<file path="src/rtl/m3_pwr_seq_pkg.sv">
// Shared definitions for the M3 target power sequencer: state encoding and
// the rail pattern each state drives.
package m3_pwr_seq_pkg;

  localparam int STATE_W = 4;

  typedef enum logic [STATE_W-1:0] {
    ST_OFF    = 4'd0,
    ST_UP_VB  = 4'd1,
    ST_UP_12  = 4'd2,
    ST_UP_06  = 4'd3,
    ST_ON     = 4'd4,
    ST_DN_RST = 4'd5,
    ST_DN_06  = 4'd6,
    ST_DN_12  = 4'd7
  } pwr_state_e;

  typedef struct packed {
    logic vbatt;
    logic v1p2;
    logic v0p6;
  } rail_mask_t;

  function automatic rail_mask_t rail_mask(input pwr_state_e s);
    case (s)
      ST_UP_VB, ST_DN_12:            return '{vbatt: 1'b1, v1p2: 1'b0, v0p6: 1'b0};
      ST_UP_12, ST_DN_06:            return '{vbatt: 1'b1, v1p2: 1'b1, v0p6: 1'b0};
      ST_UP_06, ST_ON, ST_DN_RST:    return '{vbatt: 1'b1, v1p2: 1'b1, v0p6: 1'b1};
      default:                       return '{vbatt: 1'b0, v1p2: 1'b0, v0p6: 1'b0};
    endcase
  endfunction

  function automatic logic is_busy(input pwr_state_e s);
    return !(s == ST_OFF || s == ST_ON);
  endfunction

endpackage

</file>
<file path="src/rtl/m3_pwr_seq_timer.sv">
// Step timer: a CLK_DIV prescaler producing 1 ms ticks and a saturating ms
// counter; expire pulses on the last cycle of a dly-millisecond dwell.
module m3_pwr_seq_timer #(
  parameter int CLK_DIV = 20000,
  parameter int DLY_W   = 8
) (
  input  logic             clk,
  input  logic             reset_n,
  input  logic             clear,
  input  logic [DLY_W-1:0] dly,
  output logic             expire
);

  localparam int PRE_W = (CLK_DIV > 1) ? $clog2(CLK_DIV) : 1;
  localparam logic [PRE_W-1:0] PRE_MAX = PRE_W'(CLK_DIV - 1);

  logic [PRE_W-1:0] pre;
  logic [DLY_W-1:0] ms;
  logic             tick;

  assign tick = (pre == PRE_MAX);

  // dly is never zero here: the sequencer maps a zero request to 1 ms.
  assign expire = tick && (ms == dly - DLY_W'(1));

  always_ff @(posedge clk) begin
    if (!reset_n || clear) begin
      pre <= '0;
      ms  <= '0;
    end else if (tick) begin
      pre <= '0;
      if (ms != '1) ms <= ms + DLY_W'(1);
    end else begin
      pre <= pre + PRE_W'(1);
    end
  end

endmodule

</file>
<file path="src/rtl/m3_pwr_seq.sv">
// M3 target power sequencer: orders VBATT -> 1P2 -> 0P6 -> reset release on
// power-up, the reverse on power-down, and unwinds a partial power-up on abort.
module m3_pwr_seq
  import m3_pwr_seq_pkg::*;
#(
  parameter int CLK_DIV = 20000,
  parameter int DLY_W   = 8
) (
  input  logic               clk,
  input  logic               reset_n,
  input  logic               pwr_up_req,
  input  logic               pwr_dn_req,
  input  logic [DLY_W-1:0]   step_delay,
  output logic               vbatt_sw,
  output logic               v1p2_sw,
  output logic               v0p6_sw,
  output logic               target_resetn,
  output logic               busy,
  output logic               powered,
  output logic               done,
  output logic [STATE_W-1:0] state
);

  pwr_state_e       cur, nxt;
  logic [DLY_W-1:0] dly, req_dly;
  logic             accept, seq_done, enter, expire, tmr_clear;
  rail_mask_t       rails;

  assign req_dly   = (step_delay == '0) ? DLY_W'(1) : step_delay;
  assign enter     = (nxt != cur);
  assign tmr_clear = enter || !is_busy(cur);
  assign rails     = rail_mask(nxt);
  assign state     = cur;

  m3_pwr_seq_timer #(.CLK_DIV(CLK_DIV), .DLY_W(DLY_W)) u_timer (
    .clk    (clk),
    .reset_n(reset_n),
    .clear  (tmr_clear),
    .dly    (dly),
    .expire (expire)
  );

  // NOTE: every always_comb output gets a default before the case so no path
  // leaves it unassigned (which would infer a latch).
  always_comb begin
    nxt      = cur;
    accept   = 1'b0;
    seq_done = 1'b0;
    case (cur)
      ST_OFF:    if (pwr_up_req && !pwr_dn_req) begin nxt = ST_UP_VB; accept = 1'b1; end
      ST_UP_VB:  if (pwr_dn_req) begin nxt = ST_DN_12; accept = 1'b1; end
                 else if (expire) nxt = ST_UP_12;
      ST_UP_12:  if (pwr_dn_req) begin nxt = ST_DN_06; accept = 1'b1; end
                 else if (expire) nxt = ST_UP_06;
      ST_UP_06:  if (pwr_dn_req) begin nxt = ST_DN_RST; accept = 1'b1; end
                 else if (expire) begin nxt = ST_ON; seq_done = 1'b1; end
      ST_ON:     if (pwr_dn_req) begin nxt = ST_DN_RST; accept = 1'b1; end
      ST_DN_RST: if (expire) nxt = ST_DN_06;
      ST_DN_06:  if (expire) nxt = ST_DN_12;
      ST_DN_12:  if (expire) begin nxt = ST_OFF; seq_done = 1'b1; end
      default:   nxt = ST_OFF;
    endcase
  end

  // NOTE: sequential state uses non-blocking assignments so every register
  // samples pre-edge values regardless of statement order.
  always_ff @(posedge clk) begin
    if (!reset_n) begin
      cur           <= ST_OFF;
      dly           <= DLY_W'(1);
      vbatt_sw      <= 1'b0;
      v1p2_sw       <= 1'b0;
      v0p6_sw       <= 1'b0;
      target_resetn <= 1'b0;
      busy          <= 1'b0;
      powered       <= 1'b0;
      done          <= 1'b0;
    end else begin
      cur           <= nxt;
      if (accept) dly <= req_dly;
      vbatt_sw      <= rails.vbatt;
      v1p2_sw       <= rails.v1p2;
      v0p6_sw       <= rails.v0p6;
      target_resetn <= (nxt == ST_ON);
      busy          <= is_busy(nxt);
      powered       <= (nxt == ST_ON);
      done          <= seq_done;
    end
  end

  a_rail_order: assert property (@(posedge clk) disable iff (!reset_n)
    (!v0p6_sw || v1p2_sw) && (!v1p2_sw || vbatt_sw));
  a_resetn_rails: assert property (@(posedge clk) disable iff (!reset_n)
    !target_resetn || (vbatt_sw && v1p2_sw && v0p6_sw));
  a_busy: assert property (@(posedge clk) disable iff (!reset_n)
    busy == !(cur == ST_OFF || cur == ST_ON));

endmodule

</file>
<file path="config.mk">
export PLATFORM = ihp-sg13g2
export DESIGN_NAME = m3_pwr_seq
export DESIGN_NICKNAME = d
export VERILOG_FILES = /design/src/rtl/m3_pwr_seq_pkg.sv /design/src/rtl/m3_pwr_seq_timer.sv /design/src/rtl/m3_pwr_seq.sv
export SDC_FILE = /design/constraint.sdc
export NUM_CORES = 1
export LEC_CHECK = 0
export BUFFER_PORTS_ARGS = -buffer_cell sg13g2_buf_2
export CAP_MARGIN = 20
export CORE_ASPECT_RATIO = 0.75
export CORE_MARGIN = 22
export CORE_UTILIZATION = 45
export CTS_CLUSTER_DIAMETER = 150
export DETAILED_ROUTE_END_ITERATION = 8
export SYNTH_ARGS = -nofsm -noshare
export SYNTH_HDL_FRONTEND = slang
export SYNTH_SLANG_ARGS = --single-unit
export TNS_END_PERCENT = 100
</file>
<file path="constraint.sdc">
create_clock -name clk -period 2.15 [get_ports clk]
set_input_delay 0.3225 -clock clk [delete_from_list [all_inputs] [get_ports clk]]
set_output_delay 0.3225 -clock clk [all_outputs]
set_load 0.005 [all_outputs]
</file>
### Yosys cells after proc, flatten, opt, wreduce, memory -nomap -nowiden

Index checks and enable logic that the tools add are counted.

| cells by class | value |
|---|---|
| reduce and logical (&&, ||, !) cells | 18 |
| mux-type cells | 20 |
| equality and inequality tests | 18 |
| add/subtract/negate cells | 3 |

Operator list:

| kind | number |
|---|---|
| 4-bit 2-to-1 mux | 11 |
| 4-bit by 3-bit == test with 1-bit output (second input constant) | 8 |
| 4-bit one-hot mux with 8 select lines | 1 |
| 4-bit by 2-bit == test with 1-bit output (second input constant) | 4 |
| 15-bit by 1-bit adder with 15-bit output (second input constant) | 1 |
| 15-bit == test (second input constant) | 1 |
| 3-bit one-hot mux with 3 select lines | 1 |
| 8-bit by 1-bit adder with 8-bit output (second input constant) | 1 |
| 4-bit by 1-bit == test with 1-bit output (second input constant) | 2 |
| 8-bit == test | 1 |
| 4-bit zero test | 2 |
| 8-bit zero test | 1 |
| 8-bit 2-to-1 mux | 1 |
| 8-bit != test (second input constant) | 1 |
| 8-bit by 1-bit subtractor with 8-bit output (second input constant) | 1 |
| 2-bit OR reduction | 3 |
| 1-bit logical OR | 4 |
| 1-bit 2-to-1 mux | 4 |
| 4-bit != test | 1 |
| 1-bit one-hot mux with 2 select lines | 2 |
| 4-bit OR reduction | 1 |
| 1-bit zero test | 3 |
| 3-bit OR reduction | 1 |
| 1-bit logical AND | 2 |
| 2-bit AND reduction | 1 |

| word-level totals | value |
|---|---|
| bits of input ports | 12 |
| word-level logic and storage cells | 69 |
| output and inout bits | 11 |
| bits in registers | 41 |

### Longest topological paths before layout

Gate-level depths: netlist (run 1).

| logic depth | value |
|---|---|
| depth after elaboration | 10 |
| depth in mapped cells | 10 |
| mapped depth without buffers | 7 |

### By module

From an unflattened synthesis (run 1), not the netlist that was laid out.

| second synthesis, totals | value |
|---|---|
| cells, all modules | 250 |
| area, all modules | 4122.3 µm² |

Modules (own cells, without submodules):

| module | area an instance (µm²) | seq. area each (µm²) | times used | cells each |
|---|---|---|---|---|
| m3_pwr_seq_timer | 2387.7 | 1126.7 | 1 | 145 |
| m3_pwr_seq | 1734.6 | 832.8 | 1 | 105 |

### Worst setup path before layout (run 1)

Ideal clock, no wire load.

| timing path | value |
|---|---|
| path type | reg-to-reg |
| from | register dly[0] |
| to | register u_timer.pre[10] |
| clock period less this slack | 1.528 ns |
| cell stages (with the launch flop) | 11 |
| path slack | 0.622 ns |
| arrival | 1.407 ns |
| library setup time | 0.122 ns |
| required time | 2.028 ns |
| path buffers | 3 |
| path through | dfrbpq_1 -> nor4_2 -> nand3_1 -> mux2_1 -> or4_1 -> buf_4 -> nand4_1 -> buf_4 -> nand2b_2 -> buf_8 -> nor2_1 |

| between the ends | value |
|---|---|
| longest elaborated chain between the ends | 10 |
| elaborated cells on any way between the ends | 17 |
| those cells by class | 1 x add/sub; 2 x eq/ne; 10 x mux; 4 x reduce/logical |

RTL lines:

| what | RTL line | text |
|---|---|---|
| from (decl) | m3_pwr_seq.sv:25 | `logic [DLY_W-1:0] dly, req_dly;` |
| from (signal assigned) | m3_pwr_seq.sv:80 | `if (accept) dly <= req_dly;` |
| 8-bit by 1-bit subtractor with 8-bit output (*) | m3_pwr_seq_timer.sv:24 | `assign expire = tick && (ms == dly - DLY_W'(1));` |
| 8-bit == test (*) | m3_pwr_seq_timer.sv:24 |  |
| 1-bit logical AND (*) | m3_pwr_seq_timer.sv:24 |  |
| 4-bit 2-to-1 mux (on tied branches) | m3_pwr_seq.sv:56, m3_pwr_seq.sv:52, m3_pwr_seq.sv:54 |  |
| 4-bit 2-to-1 mux (on tied branches) | m3_pwr_seq.sv:55, m3_pwr_seq.sv:51, m3_pwr_seq.sv:53 |  |
| 4-bit one-hot mux with 8 select lines (*) | m3_pwr_seq.sv:49 | `case (cur)` |
| 4-bit != test (*) | m3_pwr_seq.sv:30 | `assign enter = (nxt != cur);` |
| 1-bit logical OR (*) | m3_pwr_seq.sv:31 | `assign tmr_clear = enter \|\| !is_busy(cur);` |
| 1-bit logical OR (*) | m3_pwr_seq_timer.sv:27 | `if (!reset_n \|\| clear) begin` |
| 2-bit OR reduction (no line) (*) | - |  |
| to (signal assigned) | m3_pwr_seq_timer.sv:34 | `pre <= pre + PRE_W'(1);` |
| to (decl) | m3_pwr_seq_timer.sv:17 | `logic [PRE_W-1:0] pre;` |

Mark *: on every way between the ends. The rest lies on a longest branch, timed or not.
A chain may end at the register's enable or synchronous reset.

### Worst setup path after layout (run 1)

| timing path | value |
|---|---|
| from | register dly[0] |
| to | register u_timer.pre[7] |

The elaborated chain is that of the path after synthesis.

==> impl_metrics.json, run 1 <==
{
  "post-route-period-util_pct": 82.12,
  "drv_fanout": 0,
  "fillers": 508,
  "cts_buffers": 9,
  "cts_resized": 0,
  "syn_inst": 246,
  "core_mm2": 0.008649,
  "cts_sinks": 40,
  "start_kind": "flip-flop",
  "yosysWarnings": 1,
  "grt_use_total_pct": 4.450,
  "grt_pass1_wl_um": 9626,
  "synth_comb_area_leader": "simple AND/OR/NAND/NOR gates",
  "die_area_mm2": 0.01936,
  "nWellTaps": 0,
  "cts_setup_buffers": 0,
  "setup.worst_path.end_class": "flip-flop",
  "critPathRequiredTime_ns": 2.25,
  "final-setup-viol-count": 0,
  "hold_violations": 0,
  "wl_metal3_um": 2816,
  "ant_nets": 0,
  "p_leak_uw": 0.2658,
  "initial_utilization_pct": 46.78,
  "grt_max_degree": 9,
  "synthTopCellsByCount": "dfrbpq_1, nor2_1, nand2_1",
  "peakVddDrop_mv": 8.651,
  "numPlacedInstances": 303,
  "boundaryPins": 23,
  "clk_latency_ns": 0.23,
  "cts_tree": "done",
  "clkTransAtPathRegs_ns": 0.04,
  "final_nets": 326,
  "synth_xor_area_share_pct": 10.04,
  "grt_pass1_vias": 1691,
  "syn_area_mm2": 0.004046,
  "drv_cap": 0,
  "wl_per_cell_um": 18.94,
  "ctsHoldBuffers": 0,
  "yosysSeqAreaShare_pct": 48.43,
  "port_buffers": 21,
  "whs_ns": 0.2713,
  "yosysMostFrequentCell": "dfrbpq_1",
  "finClkSkew_ns": 0.003529,
  "drcViolationCount": 0,
  "criticalPathCategory": "flip-flop to flip-flop",
  "htree_levels": 3,
  "pre_cts_ws_ns": 0.3535,
  "die_w_um": 153.5,
  "first_iter_violations": 33,
  "setup_slack_ns": 0.3844,
  "wl_metal2_um": 3056,
  "rsz0062_at_grt": "false",
  "stdcell_count": 312,
  "power_per_cell_area_mw_per_mm2": 346.7,
  "hpwlAfterDp_um": 4694,
  "synthSimpleGateAreaFrac_pct": 28.12,
  "hold_path.class": "primary input to flip-flop",
  "finalSetupTns_ns": 0,
  "worstMarginPinSlew_ns": 0.2171,
  "dr.pass1.iters": 4,
  "reg2reg_slack_ns": 0.38,
  "antenna_found_initial": 0,
  "cp_data_arrival_time_ns": 1.86,
  "muxShareOfSynthArea_pct": 2.691,
  "n_antenna_cell": 0,
  "via_per_inst": 5.253,
  "fin_crit_ns": 1.766,
  "maxSlewHeadroom_pct": 91.34,
  "die_h_um": 126.1,
  "synth_seq_cells": 40,
  "vias": 1639,
  "cts_root_buf": "buf_4",
  "synth_cell_type_count": 32,
  "clock.fmax_mhz": 566.4,
  "drive_gt1_share_pct": 10.90,
  "syn2layout_area_growth_pct": 13.63,
  "wirelength_um": 5908,
  "synth_ff_type": "dfrbpq_1",
  "gp_congestion": 0.5065,
  "status": "complete, no violations",
  "avgSynthCellArea_um2": 16.45,
  "clockBufferDepth": 2,
  "synth.largest_area_cell": "dfrbpq_1",
  "slew_viol_final": 0,
  "synth_area_leaders": "dfrbpq_1, nor2_1, xnor2_1",
  "wl_metal4_um": 34,
  "final_util_pct": 53.16,
  "worstPathMaxFanout": 8,
  "synth_compound_area_share_pct": 6.906,
  "overflow": 0,
  "num_rows": 21,
  "synth_top_cell_area_share_pct": 48.43
}
worst max-delay path, stage by stage (launching register included):
cell and delay [ns]:
dfrbpq_1 0.22, nor4_2 0.24, nand3_1 0.14, mux2_1 0.19
or4_1 0.18, nand4_1 0.19, nand2b_2 0.21, buf_1 0.17
nor2_1 0.10
routing by layer:
layer	track usage [%]	share of wire, %	vias up
Metal1	-	-	950
Metal2	9.949	52	677
Metal3	8.053	48	12
Metal4	0	0.58	0
Metal5	0	0	-
logic make-up (layout without fill, tap and decap cells):
family | after synthesis | after routing
muxes | 6 | 6
AOI/OAI and AO/OA | 28 | 28
buffers and inverters | 17 | 44
and+or+nand+nor | 125 | 125
xor gates and xnor gates | 28 | 28
DFF | 40 | 40
other | 2 | 41
cell type report:
type	instances	area, µm²	area share, %
repair buffers	27	234.1	5.091
inverters	8	43.55	0.9471
tie cells	41	297.6	6.472
multi-input cells	187	1932	42.03
clock buffers	9	130.6	2.841
flip-flops and latches	40	1960	42.62
power breakdown:
part / internal, µW / total (µW) / switching (µW)
Sequential: 1060 / 1080 / 24.2
Clock: 153 / 310 / 157
Combinational: 98.5 / 201 / 102
Total: 1310 / 1590 / 283
registers in the layout (all words and copies together), names as in the netlist:
| register | count |
|---|---|
| v1p2_sw | 1 |
| vbatt_sw | 1 |
| busy | 1 |
| v0p6_sw | 1 |
| u_timer.pre | 15 |
| powered | 1 |
| u_timer.ms | 8 |
| dly | 8 |
| done | 1 |
| state | 3 |
cell usage in the layout, fill, tap and decap left out, types with 2 or more instances in the layout:
| cell | count |
|---|---|
| and4_1 | 4 |
| dfrbpq_1 | 40 |
| nor2b_1 | 6 |
| or2_1 | 2 |
| nor4_1 | 3 |
| and2_1 | 11 |
| nor4_2 | 2 |
| buf_1 | 6 |
| xnor2_1 | 15 |
| a21oi_1 | 15 |
| o21ai_1 | 7 |
| a21o_1 | 4 |
| buf_4 | 9 |
| tiehi | 40 |
| inv_1 | 8 |
| or4_1 | 2 |
| nor3_1 | 3 |
| nand2b_1 | 13 |
| nand3b_1 | 2 |
| xor2_1 | 13 |
| nor2_1 | 36 |
| nand2_1 | 18 |
| nand3_1 | 10 |
| buf_2 | 21 |
| nand4_1 | 9 |
| a221oi_1 | 2 |
| mux2_1 | 6 |
worst paths after layout:
path | endpoint | cells past startpoint | from
max | u_timer.pre[7] | 8 | dly[0]
min | dly[5] | 3 | step_delay[5]
max reg2reg | u_timer.pre[7] | 8 | dly[0]
min reg2reg | dly[6] | 2 | dly[6]
metrics by stage:
step,total power [µW],instance area [µm²]
floorplan,1243,4329
global placement,1295,4467
detailed placement,1297,4467
CTS,1610,4598
global route,1658,4598
finish,1594,4598
Note: power is estimated with default switching activity, not from simulation.
==> run 2: changes to the inputs <==
PLACE_DENSITY = 0.67   (was default)
clock period = 1.45 ns   (was 2.15 ns; I/O delays follow)
==> run 2 against run 1 <==
The flow now finishes with violations (setup timing). Clock-buffer cell count increased by 7. First-iteration DRC count increased to 2.8 times the previous value. Final area increased by 13%. Hold slack got worse by 0.11 ns. Clock power increased by 75%. Setup slack got worse by 0.44 ns. Register-to-register slack got worse by 0.44 ns. Routed wire length increased by 15%. Combinational power increased by 95%. Critical path type unchanged.
==> impl_metrics.json, run 2 (synthesized netlist as in run 1, its figures left out) <==
{
  "endpoint": "v1p2_sw",
  "postLayoutCellArea_mm2": 0.005175,
  "final-setup-viol-count": 5,
  "wirelength_um": 6802,
  "most-common-layout-cells": "buf_1, tiehi, dfrbpq_1",
  "criticalPathCategory": "flip-flop to flip-flop",
  "initial_utilization_pct": 46.78,
  "cts_buffers": 9,
  "clkTransAtPathRegs_ns": 0.05,
  "vias": 1864,
  "worstPathMaxFanout": 4,
  "top_regs": "u_timer.pre x15, dly x8, u_timer.ms x8",
  "core_mm2": 0.008649,
  "cts_root_buf": "buf_4",
  "post-route-period-util_pct": 103.8,
  "finClkSkew_ns": 0.005537,
  "hold_violations": 0,
  "final_util_pct": 59.83,
  "p_leak_uw": 0.2351,
  "clockBufferDepth": 2,
  "timing.rr.end": "v1p2_sw",
  "grt_use_total_pct": 5.091,
  "setup.worst_path.end_class": "flip-flop",
  "boundaryPins": 23,
  "status": "complete, but fails checks",
  "hpwlAfterDp_um": 5004,
  "fillers": 489,
  "start_kind": "flip-flop",
  "placed_cell_area_mm2": 0.004746,
  "die_h_um": 126.1,
  "drv_cap": 0,
  "seqCellArea_mm2": 0.001967,
  "cts_tree": "done",
  "overflow": 0,
  "worstMarginPinSlew_ns": 0.2499,
  "htree_levels": 3,
  "via_per_inst": 5.093,
  "dr.pass1.iters": 4,
  "largest_register": "u_timer.pre",
  "clock.fmax_mhz": 664.2,
  "critPathRequiredTime_ns": 1.57,
  "pre_cts_ws_ns": -0.04185,
  "maxSlewHeadroom_pct": 90.03,
  "clk_latency_ns": 0.23,
  "num_rows": 21,
  "grt_max_degree": 9,
  "wl_metal2_um": 3451,
  "violations": "setup timing",
  "reg2reg_slack_ns": -0.06,
  "grt_pass1_wl_um": 11150,
  "wl_metal3_um": 3203,
  "wl_metal4_um": 143,
  "peakVddDrop_mv": 5.272,
  "wl_per_cell_um": 18.58,
  "nWellTaps": 0,
  "cts_sinks": 40,
  "first_iter_violations": 91,
  "setup_slack_ns": -0.05547,
  "ant_nets": 0,
  "die_area_mm2": 0.01936,
  "reg2reg_from": "dly[1]",
  "n_antenna_cell": 0,
  "grt_pass1_vias": 2018,
  "crit_path_start": "dly[1]",
  "gp_congestion": 0.5207,
  "die_w_um": 153.5,
  "slew_viol_final": 0,
  "ff2ff_path_depth": 9,
  "port_buffers": 21,
  "power_per_cell_area_mw_per_mm2": 491.2,
  "drv_fanout": 0,
  "ctsHoldBuffers": 0,
  "multi_input_area_mm2": 0.002012,
  "antenna_found_initial": 0,
  "final_nets": 373,
  "largest_register_ffs": 15,
  "cp_data_arrival_time_ns": 1.62,
  "fin_crit_ns": 1.505,
  "rsz0062_at_grt": "true",
  "layout_commonest_cell": "buf_1",
  "hold_path.class": "primary input to flip-flop",
  "drive_gt1_share_pct": 18.31,
  "drcViolationCount": 0,
  "syn2layout_area_growth_pct": 27.89
}
run 2: cell count changes in the layout (fill, tap and decap cells not counted), moves of 2 or more:
cell      previous run  this run
nor2_2               0        14
buf_1                6        49
buf_8                0         5
dfrbpq_2             0         4
nor2_1              36        22
a21oi_1             15        13
a21oi_2              0         2
buf_2               21        26
dfrbpq_1            40        36
run 2: worst max-delay path, cell delays in order, from the launching register on:
cell and delay [ns]:
dfrbpq_2 0.20, buf_1 0.07, xnor2_1 0.10, mux2_1 0.16, nand4_1 0.16, or4_1 0.27, buf_2 0.11, o21ai_1 0.10
and3_1 0.14, a21o_1 0.10
run 2: area by class of cell:
type                            count  share of cell area, %
Clock buffer                       16                  3.506
Inverter                            8                 0.8415
Multi-Input combinational cell    187                  38.88
Sequential cell                    40                  38.01
Tie cell                           41                  5.750
Timing Repair Buffer               74                  13.01
run 2: power breakdown:
part,internal (µW),switching (µW)
Clock,282,261
Sequential,1570,33.5
Combinational,207,186
run 2: repair_timing:
item	4_1_cts	5_1_grt
gates resized for setup	6	14
pin swaps	12	13
setup buffers	12	7
endpoints found under the setup margin	18	30
run 2: layer usage:
metal | track usage, % | part of all wire, % | vias to the layer above
Metal5 | 0 | 0.029 | -
Metal4 | 0 | 2.1 | 2
Metal3 | 8.808 | 47 | 23
Metal2 | 11.93 | 51 | 788
Metal1 | - | - | 1051
run 2: per-stage QoR:
step | hold slack, ns | power (µW) | instances | TNS [ns]
finish | 0.1628 | 2542 | 366 | -0.1252
global placement | 0.3082 | 1962 | 331 | -0.01323
detailed placement | 0.3138 | 1965 | 331 | -0.2446
CTS | 0.1433 | 2531 | 359 | -0.06385
floorplan | 0.2891 | 1845 | 285 | -0.03668
global route | 0.1470 | 2654 | 366 | -1.365
run 2: worst min path at each step:
stage,start,end,cells after the start
final,step_delay[4],dly[4],3
after global routing,step_delay[4],dly[4],3
after CTS,step_delay[4],dly[4],3
after detailed placement,dly[7],dly[7],2
after global placement,dly[7],dly[7],2
after floorplan,u_timer.ms[7],u_timer.ms[7],2
==> run 3: changes to the inputs <==
SYNTH_HIERARCHICAL = 1   (was default)
==> run 3 against run 2 <==
The flow still finishes with violations (setup timing). Register-to-register slack got worse by 0.18 ns. Total power decreased by 5.0%. Clock skew decreased by 0.00069 ns. Global-route usage increased by 0.073 points. Hold slack improved by 0.049 ns. Routed wire length increased by 7.4%. Sequential power about the same. Largest cell class unchanged.
==> impl_metrics.json, run 3 <==
{
  "switchingPower_uw": 432.5,
  "yosysWarnings": 4,
  "die_w_um": 154.5,
  "drv_cap": 0,
  "synthTopCellsByCount": "dfrbpq_1, nor2_1, and2_1",
  "clkPwrFrac_pct": 22.4,
  "clockBufferDepth": 2,
  "core_mm2": 0.008764,
  "drv_fanout": 0,
  "whs_ns": 0.2119,
  "largest_register_ffs": 15,
  "final-setup-viol-count": 32,
  "initial_utilization_pct": 47.04,
  "gp_congestion": 0.4785,
  "fillers": 482,
  "power_frac_seq_pct": 65.3,
  "cp_cell_sequence": "nor4_2 > nand2b_1 > buf_1 > nor4_2 > a221oi_1 > nor4_2 > buf_2 > buf_1 > nand2_2 > o21ai_1 > a221oi_1 > or2_1",
  "worstMarginPinSlew_ns": 0.3133,
  "syn_inst": 250,
  "synth_comb_area_leader": "simple AND/OR/NAND/NOR gates",
  "setup.worst_path.end_class": "flip-flop",
  "peakVddDrop_mv": 5.142,
  "drcViolationCount": 0,
  "drive_gt1_share_pct": 19.29,
  "multi_input_area_mm2": 0.002058,
  "syn_area_mm2": 0.004122,
  "synth_top_cell_area_share_pct": 47.54,
  "cp_data_arrival_time_ns": 1.81,
  "ctsHoldBuffers": 0,
  "synth_seq_cells": 40,
  "synth_cell_type_count": 34,
  "cts_buffers": 9,
  "seqCellArea_mm2": 0.001967,
  "cts_root_buf": "buf_4",
  "synth_xor_area_share_pct": 8.451,
  "die_area_mm2": 0.01961,
  "slew_viol_final": 0,
  "wl_per_cell_um": 19.86,
  "largest_register": "u_timer/pre",
  "avgSynthCellArea_um2": 16.49,
  "via_per_inst": 5.302,
  "vias": 1951,
  "finClkSkew_ns": 0.004844,
  "p_leak_uw": 0.2432,
  "clk_latency_ns": 0.23,
  "antenna_found_initial": 0,
  "worstPathMaxFanout": 7,
  "top_regs": "u_timer/pre x15, dly x8, u_timer/ms x8",
  "n_antenna_cell": 0,
  "start_kind": "flip-flop",
  "synth_ff_type": "dfrbpq_1",
  "crit_path_frequent_cell": "nor4_2",
  "critPathRequiredTime_ns": 1.57,
  "setup_slack_ns": -0.2393,
  "critical-path-max-stage-delay_ns": 0.19,
  "overflow": 0,
  "syn2layout_area_growth_pct": 26.45,
  "yosysMostFrequentCell": "dfrbpq_1",
  "wirelength_um": 7307,
  "muxShareOfSynthArea_pct": 3.521,
  "synth_area_leaders": "dfrbpq_1, and2_1, nor2_1",
  "hold_path.class": "primary input to flip-flop",
  "criticalPathCategory": "flip-flop to flip-flop",
  "die_h_um": 126.9,
  "yosysSeqAreaShare_pct": 47.54,
  "cts_tree": "done",
  "synth_compound_area_share_pct": 7.217,
  "synthSimpleGateAreaFrac_pct": 27.95,
  "most-common-layout-cells": "buf_1, tiehi, dfrbpq_1",
  "finalSetupTns_ns": -5.590,
  "grt_max_degree": 9,
  "hpwlAfterDp_um": 5526,
  "grt_use_total_pct": 5.164,
  "status": "complete, but fails checks",
  "hold_violations": 0,
  "ant_nets": 0,
  "nWellTaps": 0,
  "clkTransAtPathRegs_ns": 0.05,
  "p_total_uw": 2415,
  "dr.pass1.iters": 4,
  "grt_pass1_vias": 1995,
  "comb_power_share_pct": 12.3,
  "synth.largest_area_cell": "dfrbpq_1",
  "num_rows": 21,
  "port_buffers": 21,
  "final_nets": 375,
  "internal_power_uw": 1982,
  "grt_pass1_wl_um": 11410,
  "swShare_pct": 17.91,
  "clock.fmax_mhz": 592.0,
  "layout_commonest_cell": "buf_1",
  "power_per_cell_area_mw_per_mm2": 463.3,
  "final_util_pct": 59.48,
  "maxSlewHeadroom_pct": 87.51,
  "rsz0062_at_grt": "true",
  "crit_slowest_cell": "dfrbpq_2",
  "fin_crit_ns": 1.689,
  "boundaryPins": 23,
  "htree_levels": 3,
  "cts_sinks": 40,
  "violations": "setup timing",
  "post-route-period-util_pct": 116.5,
  "first_iter_violations": 77
}
run 3: changes by cell type in the layout (fill, tap and decap cells not counted), sizes merged, moves of 4 or more:
| cell | change |
|---|---|
| and2 | +12 |
| nand2 | -9 |
| nor2 | -9 |
| a21oi | -7 |
| nand2b | -7 |
| nor4 | +7 |
| o21ai | +7 |
| nor3 | +6 |
| nand3 | -5 |
| a21o | -4 |
| a221oi | +4 |
run 3: cells by family (layout without fill, tap and decap cells):
family / count (synthesis) / after routing
AND/OR/NAND/NOR: 123 / 123
flip-flops: 40 / 40
AO/OA/AOI/OAI: 29 / 29
XOR/XNOR: 24 / 24
buffers and inverters: 23 / 103
multiplexers: 8 / 8
other: 3 / 41
run 3: repair_timing:
action	in CTS	in global routing
pin swaps	16	11
setup buffers	3	1
gates resized for setup	16	13
endpoints found under the setup margin	32	32
run 3: final cells by class:
class,count,share of cell area (%)
clock buffers,16,3.481
inverters,10,1.044
multi-input cells,184,39.47
flip-flops and latches,40,37.73
tie cells,41,5.708
repair buffers,77,12.57
run 3: layer usage:
metal   share of wire, %  wire length [µm]  track usage [%]  vias up
Metal4               2.3               171                0        4
Metal5              0.48                35                0        -
Metal2                56              4059            13.17      838
Metal1                 -                 -                -     1075
Metal3                42              3041            8.134       34
run 3: path summary, 6_finish.rpt:
| kind | startpoint | end | slack (ns) | cells after the start |
|---|---|---|---|---|
| hold reg to reg | state[1] | done | 0.36 | 2 |
| setup reg to reg | dly[3] | vbatt_sw | -0.24 | 12 |
| hold / removal | reset_n | state[1] | 0.21 | 2 |
| setup / recovery | dly[3] | vbatt_sw | -0.24 | 12 |
run 3: power groups by stage:
stage / Clock (µW) / Sequential (µW) / Combinational (µW)
finish: 541 / 1580 / 296
global route: 596 / 1580 / 321
CTS: 560 / 1580 / 283
detailed placement: 0 / 1600 / 275
global placement: 0 / 1590 / 268
floorplan: 0 / 1590 / 198
run 3: worst max-delay path, delay by kind of cell (launching register included):
| family | cells | cell delay [ns] |
|---|---|---|
| buf+inv | 3 | 0.34 |
| compound gates | 3 | 0.28 |
| flops | 1 | 0.19 |
| simple gates | 6 | 0.76 |
run 3: metrics by stage:
step / std cells / setup slack (ns) / area [µm²]
2_1_floorplan: 288 / -0.1938 / 4407
3_3_place_gp: 349 / -0.2752 / 4875
3_5_place_dp: 349 / -0.3062 / 4875
4_1_cts: 368 / -0.2227 / 5142
5_1_grt: 368 / -0.3464 / 5213
6_report: 368 / -0.2393 / 5213
